**config.mk**
```make
export PLATFORM = asap7
export DESIGN_NAME = rr_mux3_arbiter_flat
export DESIGN_NICKNAME = d
export VERILOG_FILES = /design/src/rtl/rr_mux3_arbiter_if.sv /design/src/rtl/rr_mux3_arbiter.sv /design/src/flat_wrapper.sv
export SDC_FILE = /design/constraint.sdc
export NUM_CORES = 1
export LEC_CHECK = 0
export ABC_CLOCK_PERIOD_IN_PS = 370
export BUFFER_PORTS_ARGS = -buffer_cell BUFx4_ASAP7_75t_R
export CAP_MARGIN = 20
export CORE_MARGIN = 2
export CORE_UTILIZATION = 45
export CORNER = WC
export DETAILED_ROUTE_END_ITERATION = 12
export PLACE_DENSITY = 0.71
export SYNTH_ARGS = -nofsm -noshare
export SYNTH_HDL_FRONTEND = slang
export SYNTH_SLANG_ARGS = --single-unit
export TNS_END_PERCENT = 1
```
**constraint.sdc**
```tcl
# times in ps, capacitances in fF
create_clock -name clk -period 370 [get_ports clk]
set_clock_uncertainty 10 [all_clocks]
set_input_delay 55.5 -clock clk [delete_from_list [all_inputs] [get_ports clk]]
set_output_delay 55.5 -clock clk [all_outputs]
set_load 5 [all_outputs]
```
**src/rtl/rr_mux3_arbiter_if.sv**
```systemverilog
// Bundle of the three requester lanes and the shared mux result.
// Producers drive req/u/v/w; the arbiter returns the grant, the select and the registered mux output.
interface rr_mux3_arbiter_if #(
  parameter int WIDTH = 2
);
  logic [2:0]       req;
  logic [WIDTH-1:0] u;
  logic [WIDTH-1:0] v;
  logic [WIDTH-1:0] w;
  logic [2:0]       grant;
  logic [1:0]       s;
  logic [WIDTH-1:0] m;
  logic             valid;

  modport master (
    output req, u, v, w,
    input  grant, s, m, valid
  );

  modport slave (
    input  req, u, v, w,
    output grant, s, m, valid
  );
endinterface

```
**src/rtl/rr_mux3_arbiter.sv**
```systemverilog
// Round-robin arbiter in front of a shared 3:1 mux, with each grant capped at HOLD cycles.
// M and valid follow grant/S by one cycle.
//
// state   | meaning
// ST_IDLE | nobody owns the mux; grant=000, S=00
// ST_GRANT| one requester owns the mux; cnt counts cycles held
module rr_mux3_arbiter #(
  parameter int WIDTH = 2,
  parameter int HOLD  = 4
) (
  input  logic                clk,
  input  logic                rst,
  rr_mux3_arbiter_if.slave    bus
);

  typedef enum logic {ST_IDLE, ST_GRANT} state_t;

  state_t           state_q, state_d;
  logic [2:0]       grant_q, grant_d;
  logic [1:0]       s_q, s_d;
  logic [3:0]       cnt_q, cnt_d;
  logic [1:0]       last_q, last_d;
  logic [WIDTH-1:0] m_q;
  logic             valid_q;
  logic [WIDTH-1:0] sel_data;
  logic             release_now;
  logic [1:0]       winner;

  // Searches last+1, last+2, last+3 (mod 3); the nearest asserted request wins.
  function automatic logic [1:0] pick_winner(input logic [2:0] r, input logic [1:0] lst);
    logic [1:0] idx;
    pick_winner = 2'd0;
    for (int k = 3; k >= 1; k--) begin
      idx = 2'((32'(lst) + k) % 3);
      if (r[idx]) pick_winner = idx;
    end
  endfunction

  always_comb begin
    sel_data = '0;
    case (s_q)
      2'd0:    sel_data = bus.u;
      2'd1:    sel_data = bus.v;
      2'd2:    sel_data = bus.w;
      default: sel_data = '0;
    endcase
  end

  always_comb begin
    state_d     = state_q;
    grant_d     = grant_q;
    s_d         = s_q;
    cnt_d       = cnt_q;
    last_d      = last_q;
    release_now = 1'b0;
    winner      = 2'd0;

    case (state_q)
      ST_IDLE: begin
        grant_d = 3'b000;
        s_d     = 2'd0;
        if (bus.req != 3'b000) begin
          winner  = pick_winner(bus.req, last_q);
          grant_d = 3'b001 << winner;
          s_d     = winner;
          cnt_d   = 4'd0;
          state_d = ST_GRANT;
        end
      end

      ST_GRANT: begin
        release_now = !bus.req[s_q] || (cnt_q == 4'(HOLD - 1));
        if (!release_now) begin
          cnt_d = cnt_q + 4'd1;
        end else begin
          // s_q is the owner's index, so the owner becomes lowest priority.
          last_d = s_q;
          if (bus.req == 3'b000) begin
            grant_d = 3'b000;
            s_d     = 2'd0;
            cnt_d   = 4'd0;
            state_d = ST_IDLE;
          end else begin
            winner  = pick_winner(bus.req, s_q);
            grant_d = 3'b001 << winner;
            s_d     = winner;
            cnt_d   = 4'd0;
          end
        end
      end

      default: begin
        state_d = ST_IDLE;
        grant_d = 3'b000;
        s_d     = 2'd0;
        cnt_d   = 4'd0;
      end
    endcase
  end

  always_ff @(posedge clk) begin
    if (rst) begin
      state_q <= ST_IDLE;
      grant_q <= 3'b000;
      s_q     <= 2'd0;
      cnt_q   <= 4'd0;
      last_q  <= 2'd2;
      m_q     <= '0;
      valid_q <= 1'b0;
    end else begin
      state_q <= state_d;
      grant_q <= grant_d;
      s_q     <= s_d;
      cnt_q   <= cnt_d;
      last_q  <= last_d;
      m_q     <= (grant_q != 3'b000) ? sel_data : '0;
      valid_q <= (grant_q != 3'b000);
    end
  end

  assign bus.grant = grant_q;
  assign bus.s     = s_q;
  assign bus.m     = m_q;
  assign bus.valid = valid_q;

endmodule
```
**src/flat_wrapper.sv**
```systemverilog
// flat-port wrapper written by rule: the top's interface ports become plain ports
module rr_mux3_arbiter_flat 
#(
  parameter int WIDTH = 2,
  parameter int HOLD  = 4
)
  (clk, rst, bus_req, bus_u, bus_v, bus_w, bus_grant, bus_s, bus_m, bus_valid);
  rr_mux3_arbiter_if #(.WIDTH(WIDTH)) bus_i ();
  input  logic clk;
  input  logic rst;
  input wire logic [$bits(bus_i.req)-1:0] bus_req;
  input wire logic [$bits(bus_i.u)-1:0] bus_u;
  input wire logic [$bits(bus_i.v)-1:0] bus_v;
  input wire logic [$bits(bus_i.w)-1:0] bus_w;
  output wire logic [$bits(bus_i.grant)-1:0] bus_grant;
  output wire logic [$bits(bus_i.s)-1:0] bus_s;
  output wire logic [$bits(bus_i.m)-1:0] bus_m;
  output wire logic [$bits(bus_i.valid)-1:0] bus_valid;
  assign bus_i.req = bus_req;
  assign bus_i.u = bus_u;
  assign bus_i.v = bus_v;
  assign bus_i.w = bus_w;
  assign bus_grant = bus_i.grant;
  assign bus_s = bus_i.s;
  assign bus_m = bus_i.m;
  assign bus_valid = bus_i.valid;
  rr_mux3_arbiter #(.WIDTH(WIDTH), .HOLD(HOLD)) u_core (.clk(clk), .rst(rst), .bus(bus_i));
endmodule
```
==> results.toml, run 1 <==
[sta]
finalSetupViolCount = 3
finalHoldViolCount = 0
tightest_slew_ps = 77.9
final-max-slew-violation-count = 0
tns_ps = -6.99
fin_ws_ps = -2.58
timing.max_slew.rel_slack_pct = 75.7
max_freq_ghz = 2.68
rsz0062_at_grt = "true"
fin_crit_sh_pct = 101
min_period_ps = 373

[job]
max-cap-violations = 0

[critical_path]
critPathArrivalTime_ps = 408
cp_slowest_stage_delay_ps = 86
crit_path_cell_trace = "BUFx3 -> NAND2x1 -> OA211x2 -> OR4x1 -> OA211x2 -> AOI21x1"
cpMostUsedCell = "OA211x2"
cpMaxStageDelayCell = "DFFHQNx1"
startpoint_type = "flop"
path_buf_inv = 1
cp-end-kind = "flop"
crit_family = "compound AO/OA/AOI/OAI gates"
crit_type = "flop to flop"
cp.required_ps = 405
path_max_fanout = 4
r2r_setup_slack_ps = -3

[placement]
io_buffers = 18
place_hpwl_um = 208
place_congestion = 0.509
place_ws_ps = 4.51
placed_area_um2 = 15.2

[synthesis]
ys.flop_type = "DFFHQNx1"
synth.cells.most_frequent = "INVx1 (15), DFFHQNx1 (13), OA21x2 (10), AO21x1 (8)"
syn_area_um2 = 12.1
synth_top_area_share_pct = 31.4
syn_nets = 117
synth-warning-count = 1
netlist-cell-type-count = 23
ys_seq_area_share_pct = 31.4
yosysMostFrequentCell = "INVx1"
synthTopCellsByArea = "DFFHQNx1 (31%), OA21x2 (8.5%), AO21x1 (5.8%)"
synth_seq_cells = 13
syn_inst = 106
async_flop_share_pct = 0
syn_area_per_cell_um2 = 0.114
synth_largest_area_cell = "DFFHQNx1"

[route]
vias_per_cell = 6.04
drtAntennaViolNets = 0
dr.pass1.iters = 2
drt-total-wl_um = 256
drt_iter0_drc = 27
wl_per_cell_um = 1.51
drcViolationCount = 0
vias = 1027

[finish]
antenna-diode-count = 0
postLayoutCellArea_um2 = 15.7
nets = 146
nFillCells = 156
syn_to_final_growth_pct = 30.6
layout-drive-gt1-share_pct = 47.0

[floorplanning]
core_um2 = 24.7
row_count = 18
initial_core_util_pct = 48.9
dieArea_um2 = 84.2
die_h_um = 9.18
die_w_um = 9.18
ios = 19

[power_and_ir_drop]
vdd_ir_drop_max_uv = 2580
leakagePower_uw = 0.200
p_per_area_nw_per_um2 = 6290

[clock_network]
clkLatencyLatePin_ps = 62
cts_htree_levels = 1
cts_hold_buf = 0
clock_path_buffers = 2
numCtsBuffers = 3
cts-root-buf = "BUFx2"
path_clk_slew_ps = 38
cts_sinks = 13
cts_tree = "built"

[global_routing]
gr-usage-all-layers_pct = 3.73
grt_pass1_wl_um = 418
grt_pass1_vias = 920
grt_max_degree = 10
grt-ovfl-total = 0

[run_status]
outcome = "finished with violations"
failed_checks = "negative setup slack"

[worst_hold_path]
hp-class = "input port to flop"
-- final timing paths --
check                 startpoint               to  cells after the start
max reg2reg  u_core.bus.grant[2]  u_core.cnt_q[3]                      6
max          u_core.bus.grant[2]  u_core.cnt_q[3]                      6
min reg2reg      u_core.cnt_q[3]  u_core.cnt_q[3]                      1
min                          rst  u_core.cnt_q[0]                      2
-- registers in the layout, indices dropped and copies added (netlist names) --
register and flops:
u_core.bus.grant 3, u_core.bus.m 2, u_core.bus.valid 1, u_core.cnt_q 4, u_core.last_q 2, u_core.state_q 1
-- cell families after synthesis --
| logic type | share of synthesized area (%) |
|---|---|
| simple gates | 25.3 |
| buf+inv | 11.4 |
| flops | 31.4 |
| compound gates | 31.9 |
-- worst register-to-register path, delay by kind of cell, from the launching register on --
family                 cells  stage delay [ps]
AND/OR/NAND/NOR            2               89
AO/OA/AOI/OAI              3              134
flip-flops                 1               86
buffers and inverters      1               36
-- where the power goes --
group | switching, µW | internal [µW] | leakage [µW]
sequential | 2.08 | 37.9 | 0.0362
clock | 10.9 | 8.53 | 0.00377
combinational | 18.9 | 20.5 | 0.160
total | 31.9 | 66.9 | 0.200
-- area by class of cell --
cell class / instances / area (µm²) / area share [%]
multi-input combinational: 69 / 6.95 / 44.2
clock buffer: 4 / 0.292 / 1.85
timing repair buffer: 32 / 2.95 / 18.7
inverter: 16 / 0.714 / 4.54
sequential: 13 / 3.79 / 24.1
tap: 36 / 1.05 / 6.67
-- placed cells by master, fill, tap and decap left out --
| cell | count |
|---|---|
| NAND2x1 | 5 |
| INVx1 | 15 |
| OA211x2 | 4 |
| AOI21x1 | 2 |
| DFFHQNx1 | 13 |
| OR3x1 | 7 |
| BUFx3 | 6 |
| AND3x1 | 5 |
| OAI21x1 | 5 |
| AOI211x1 | 1 |
| OR5x1 | 1 |
| AO21x1 | 8 |
| OA21x2 | 10 |
| OA22x2 | 2 |
| BUFx4 | 18 |
| AND2x2 | 7 |
| AND5x1 | 1 |
| OR4x1 | 1 |
| AO32x1 | 2 |
| OAI22x1 | 1 |
| INVx2 | 1 |
| BUFx2 | 12 |
| NOR2x2 | 1 |
| OR2x2 | 2 |
| NOR2x1 | 4 |
-- metal layers --
| metal | global-route usage [%] | wire length (µm) | part of all wire (%) | up-vias |
|---|---|---|---|---|
| M1 | - | - | - | 416 |
| M2 | 8.48 | 97 | 38 | 518 |
| M3 | 6.36 | 115 | 45 | 68 |
| M4 | 1.51 | 23 | 9.0 | 25 |
| M5 | 1.91 | 19 | 7.4 | 0 |
| M6 | 0 | 0 | 0 | 0 |
| M7 | 0 | 0 | 0 | - |
-- metrics by stage --
stage                     total power [µW]  hold slack (ps)  instances  util (%)
final                                 99.0             10.7        170      63.8
after global routing                   102             8.09        170      63.8
after CTS                             98.6             10.6        170      63.5
after detailed placement              79.4             75.9        164      61.5
after global placement                79.1             74.9        164      61.5
after floorplan                       69.5             72.0        106         -
-- what timing repair did --
item / 4_1_cts / 5_1_grt
setup buffers: 2 / 0
hold endpoints to repair: 0 / 0
setup endpoints to repair: 4 / 8
pin swaps: 2 / 0
resized for setup: 2 / 3
Power figures use the tool's default switching activity.
==> run 2: changes to the inputs <==
ABC_AREA = 1   (was default)
CORE_MARGIN = 1   (was 2)
GPL_ROUTABILITY_DRIVEN = 0   (was default)
PLACE_DENSITY = 0.7   (was 0.71)
==> results.toml, run 2 <==
[clock_network]
clock_path_buffers = 2
cts_sinks = 13
cts_tree = "built"
numCtsBuffers = 3
clkLatencyLatePin_ps = 63
path_clk_slew_ps = 38
cts_htree_levels = 1
cts-root-buf = "BUFx2"

[sta]
timing.max_slew.rel_slack_pct = 71.2
fin_ws_ps = -8.22
fin_crit_sh_pct = 102
min_period_ps = 378
rsz0062_at_grt = "true"
finalSetupViolCount = 4
finalHoldViolCount = 0
tightest_slew_ps = 92.3
max_freq_ghz = 2.64
final-max-slew-violation-count = 0

[floorplanning]
ios = 19
initial_core_util_pct = 48.0
row_count = 20
dieArea_um2 = 59.1
die_w_um = 7.69
die_h_um = 7.69
core_um2 = 30.3

[route]
wl_per_cell_um = 1.26
drtAntennaViolNets = 0
drt-total-wl_um = 250
drcViolationCount = 0
dr.pass1.iters = 2
vias = 1053
vias_per_cell = 5.32
drt_iter0_drc = 23

[power_and_ir_drop]
leakagePower_uw = 0.231
vdd_ir_drop_max_uv = 3970
p_int_uw = 69.8
p_seq_share_pct = 35.0
combPwrFrac_pct = 47.8
p_per_area_nw_per_um2 = 6090
p_sw_uw = 42.6
power_frac_clock_pct = 17.1
swShare_pct = 37.8

[critical_path]
cpMostUsedCell = "AOI21x1"
crit_family = "buffers and inverters"
cp_slowest_stage_delay_ps = 92
path_buf_inv = 4
crit_path_cell_trace = "BUFx6f -> INVx11 -> NAND2x2 -> INVx4 -> AOI22x1 -> AOI21x1 -> NOR2x2 -> BUFx3 -> NAND2x1 -> AOI21x1"
cp-end-kind = "flop"
startpoint_type = "flop"
crit_type = "flop to flop"
path_max_fanout = 5
cpMaxStageDelayCell = "DFFHQNx1"
critPathArrivalTime_ps = 427
cp.required_ps = 418

[worst_hold_path]
hp-class = "input port to flop"

[finish]
regMostFlops = "u_core.cnt_q"
final_core_util_pct = 61.0
nFillCells = 167
most-common-layout-cells = "BUFx2 (21), BUFx4 (18), INVx1 (15), NAND2x1 (15), NOR2x1 (15)"
nets = 170
antenna-diode-count = 0
syn_to_final_growth_pct = 27.2
final_common_cell = "BUFx2"
layout-drive-gt1-share_pct = 42.4
largest_reg_flops = 4

[synthesis]
synth_largest_area_cell = "DFFHQNx1"
syn_area_um2 = 14.6
syn_inst = 122
synth_top_area_share_pct = 26.1
syn_nets = 133
async_flop_share_pct = 0
ys.flop_type = "DFFHQNx1"
synthTopCellsByArea = "DFFHQNx1 (26%), NAND2x1 (9.0%), NOR2x1 (9.0%)"
netlist-cell-type-count = 26
synth-warning-count = 1
syn_area_per_cell_um2 = 0.119
synth_seq_cells = 13
ys_seq_area_share_pct = 26.1
synth.cells.most_frequent = "INVx1 (15), NAND2x1 (15), NOR2x1 (15), DFFHQNx1 (13), AOI21x1 (11)"

[run_status]
outcome = "finished with violations"
failed_checks = "negative setup slack"

[placement]
io_buffers = 18
place_hpwl_um = 215
place_ws_ps = -13.1

[job]
max-cap-violations = 0

[global_routing]
grt-ovfl-total = 0
grt_max_degree = 10
gr-usage-all-layers_pct = 5.64
grt_pass1_vias = 1025
grt_pass1_wl_um = 429
[run 2: logic make-up after synthesis]
| family | synth area share, % |
|---|---|
| AND/OR/NAND/NOR | 33.0 |
| AO/OA/AOI/OAI | 24.7 |
| buffers and inverters | 14.0 |
| flip-flops | 26.1 |
| XOR/XNOR | 2.20 |
[run 2: what timing repair did]
action	4_1_cts	5_1_grt
endpoints found under the setup margin	9	9
hold buffers	0	0
cloned	0	0
gates resized for setup	0	0
pin swaps	1	3
setup buffers	2	3
[run 2: final cells by class]
type | instances | area, µm² | share of cell area (%)
Clock buffer | 4 | 0.292 | 1.58
Tap cell | 40 | 1.17 | 6.30
Sequential cell | 13 | 3.79 | 20.5
Timing Repair Buffer | 39 | 3.48 | 18.8
Inverter | 19 | 1.05 | 5.67
Multi-Input combinational cell | 83 | 8.72 | 47.1
[run 2: per-stage QoR]
step                hold WS (ps)  instances  area, µm²  TNS [ps]  power [µW]
finish                      14.7        198       18.5     -24.5         113
floorplan                   54.8        122       14.6     -36.5        81.7
CTS                         13.7        195       18.3     -27.4         112
global route                11.2        198       18.5     -96.6         117
detailed placement          87.0        189       17.8     -37.1        92.8
global placement            87.2        189       17.8     -14.5        92.2
[run 2: worst paths after layout]
| kind | from | to | slack (ps) | depth (start not counted) |
|---|---|---|---|---|
| worst max-delay path | u_core.bus.grant[1] | u_core.bus.grant[2] | -8 | 10 |
| worst min register to register | u_core.bus.grant[0] | u_core.bus.grant[0] | 100 | 3 |
| worst max register to register | u_core.bus.grant[1] | u_core.bus.grant[2] | -8 | 10 |
| worst min-delay path | rst | u_core.bus.grant[0] | 15 | 2 |
[run 2: power by group through the flow]
| stage | combinational [µW] | sequential (µW) | clock [µW] |
|---|---|---|---|
| after floorplan | 41.0 | 40.7 | 0 |
| after global placement | 51.1 | 41.2 | 0 |
| after detailed placement | 51.5 | 41.3 | 0 |
| after CTS | 52.9 | 39.5 | 19.6 |
| after global routing | 56.5 | 39.7 | 20.7 |
| final | 53.9 | 39.5 | 19.3 |
[run 2: routing by layer]
| layer | up-vias | global-route usage [%] | wire [µm] |
|---|---|---|---|
| M7 | - | 0 | 0 |
| M6 | 0 | 0 | 0 |
| M5 | 0 | 0.794 | 6 |
| M4 | 13 | 2.76 | 17 |
| M3 | 44 | 11.9 | 129 |
| M2 | 539 | 11.8 | 97 |
| M1 | 457 | - | - |
==> run 3: changes to the inputs <==
ABC_AREA = default   (was 1)
CORE_UTILIZATION = 48   (was 45)
PLACE_DENSITY = 0.75   (was 0.7)
==> results.toml, run 3 (same netlist as run 1, synthesis figures left out) <==
[job]
max-cap-violations = 0

[sta]
final-max-slew-violation-count = 0
finalSetupViolCount = 2
rsz0062_at_grt = "true"
fin_crit_sh_pct = 100
timing.max_slew.rel_slack_pct = 66.6
fin_ws_ps = -1.64
whs_ps = 11.9
tns_ps = -3.21
tightest_slew_ps = 107
max_freq_ghz = 2.69
finalHoldViolCount = 0
min_period_ps = 372

[route]
drt_iter0_drc = 3
wl_per_cell_um = 1.40
drcViolationCount = 0
dr.pass1.iters = 2
drt-total-wl_um = 237
drtAntennaViolNets = 0
vias_per_cell = 5.82
vias = 983

[global_routing]
grt_pass1_wl_um = 393
gr-usage-all-layers_pct = 6.26
grt-ovfl-total = 0
grt_pass1_vias = 881
grt_max_degree = 10

[power_and_ir_drop]
power_frac_clock_pct = 19.5
p_sw_uw = 31.4
swShare_pct = 32.0
p_int_uw = 66.5
p_per_area_nw_per_um2 = 6250
leakagePower_uw = 0.200
vdd_ir_drop_max_uv = 2740
combPwrFrac_pct = 39.3
p_seq_share_pct = 41.2

[clock_network]
cts-root-buf = "BUFx2"
cts_hold_buf = 0
path_clk_slew_ps = 38
clock_path_buffers = 2
cts_tree = "built"
clkLatencyLatePin_ps = 62
cts_sinks = 13
numCtsBuffers = 3
cts_htree_levels = 1

[floorplanning]
row_count = 18
dieArea_um2 = 49.2
die_h_um = 7.01
ios = 19
die_w_um = 7.01
initial_core_util_pct = 49.9
core_um2 = 24.1

[finish]
final_core_util_pct = 65.0
most-common-layout-cells = "BUFx4 (18), INVx1 (15), BUFx2 (14)"
nets = 145
antenna-diode-count = 0
regMostFlops = "u_core.cnt_q"
final_common_cell = "BUFx4"
syn_to_final_growth_pct = 30.1
layout-drive-gt1-share_pct = 45.9
largest_reg_flops = 4

[critical_path]
crit_cells = 4
cp.required_ps = 305
critPathArrivalTime_ps = 306
cp_slowest_stage_delay_ps = 99
path_max_fanout = 8
path_buf_inv = 4
cp-end-kind = "primary output"
r2r_cells = 6
crit_type = "flop to primary output"
crit_family = "buffers and inverters"
cpMaxStageDelayCell = "DFFHQNx1"
startpoint_type = "flop"
crit_path_cell_trace = "BUFx6f -> INVx1 -> BUFx2 -> BUFx4"

[placement]
io_buffers = 18
place_hpwl_um = 189

[run_status]
failed_checks = "negative setup slack"
outcome = "finished with violations"

[worst_hold_path]
hp-class = "input port to flop"
holdPathStages = 2
==> run 3: per-stage QoR <==
| stage | total power [µW] | setup WS (ps) | cell area (µm²) | instances |
|---|---|---|---|---|
| 3_5_place_dp | 79.0 | 7.02 | 15.2 | 164 |
| 4_1_cts | 98.2 | -0.447 | 15.7 | 169 |
| 3_3_place_gp | 78.6 | 10.1 | 15.2 | 164 |
| 2_1_floorplan | 69.5 | 3.66 | 12.1 | 106 |
| 5_1_grt | 101 | -12.2 | 15.7 | 169 |
| 6_report | 98.1 | -1.64 | 15.7 | 169 |
==> run 3: final cells by class <==
class	count	area (µm²)
fill	139	8.46
sequential	13	3.79
clock buffer	4	0.292
tap	36	1.05
multi-input combinational	69	6.90
timing repair buffer	31	2.95
inverter	16	0.714
==> run 3: timing repair <==
action                                  in CTS  in global routing
resized for setup                            4                  1
endpoints found under the setup margin       4                  7
pin swaps                                    0                  1
setup buffers                                1                  0
==> run 3: worst paths after layout <==
| kind | startpoint | endpoint | slack (ps) |
|---|---|---|---|
| setup reg to reg | u_core.bus.grant[2] | u_core.cnt_q[2] | 0.1 |
| setup / recovery | u_core.bus.grant[1] | bus_s[0] | -2 |
| hold reg to reg | u_core.cnt_q[3] | u_core.cnt_q[3] | 75 |
| hold / removal | rst | u_core.last_q[0] | 12 |
==> run 3: power by group through the flow <==
| stage | sequential, µW | combinational [µW] | clock (µW) |
|---|---|---|---|
| CTS | 40.4 | 38.4 | 19.4 |
| floorplan | 41.6 | 27.9 | 0 |
| detailed placement | 41.6 | 37.4 | 0 |
| global route | 40.6 | 40.1 | 20.3 |
| global placement | 41.5 | 37.1 | 0 |
| finish | 40.4 | 38.5 | 19.1 |
==> run 3: routing by layer <==
layer	track usage (%)	wire, µm	vias up
M1	-	-	414
M2	14.5	95	497
M3	11.0	104	53
M4	2.61	22	19
M5	2.93	14	0
M6	0	0	0
M7	0	0	-
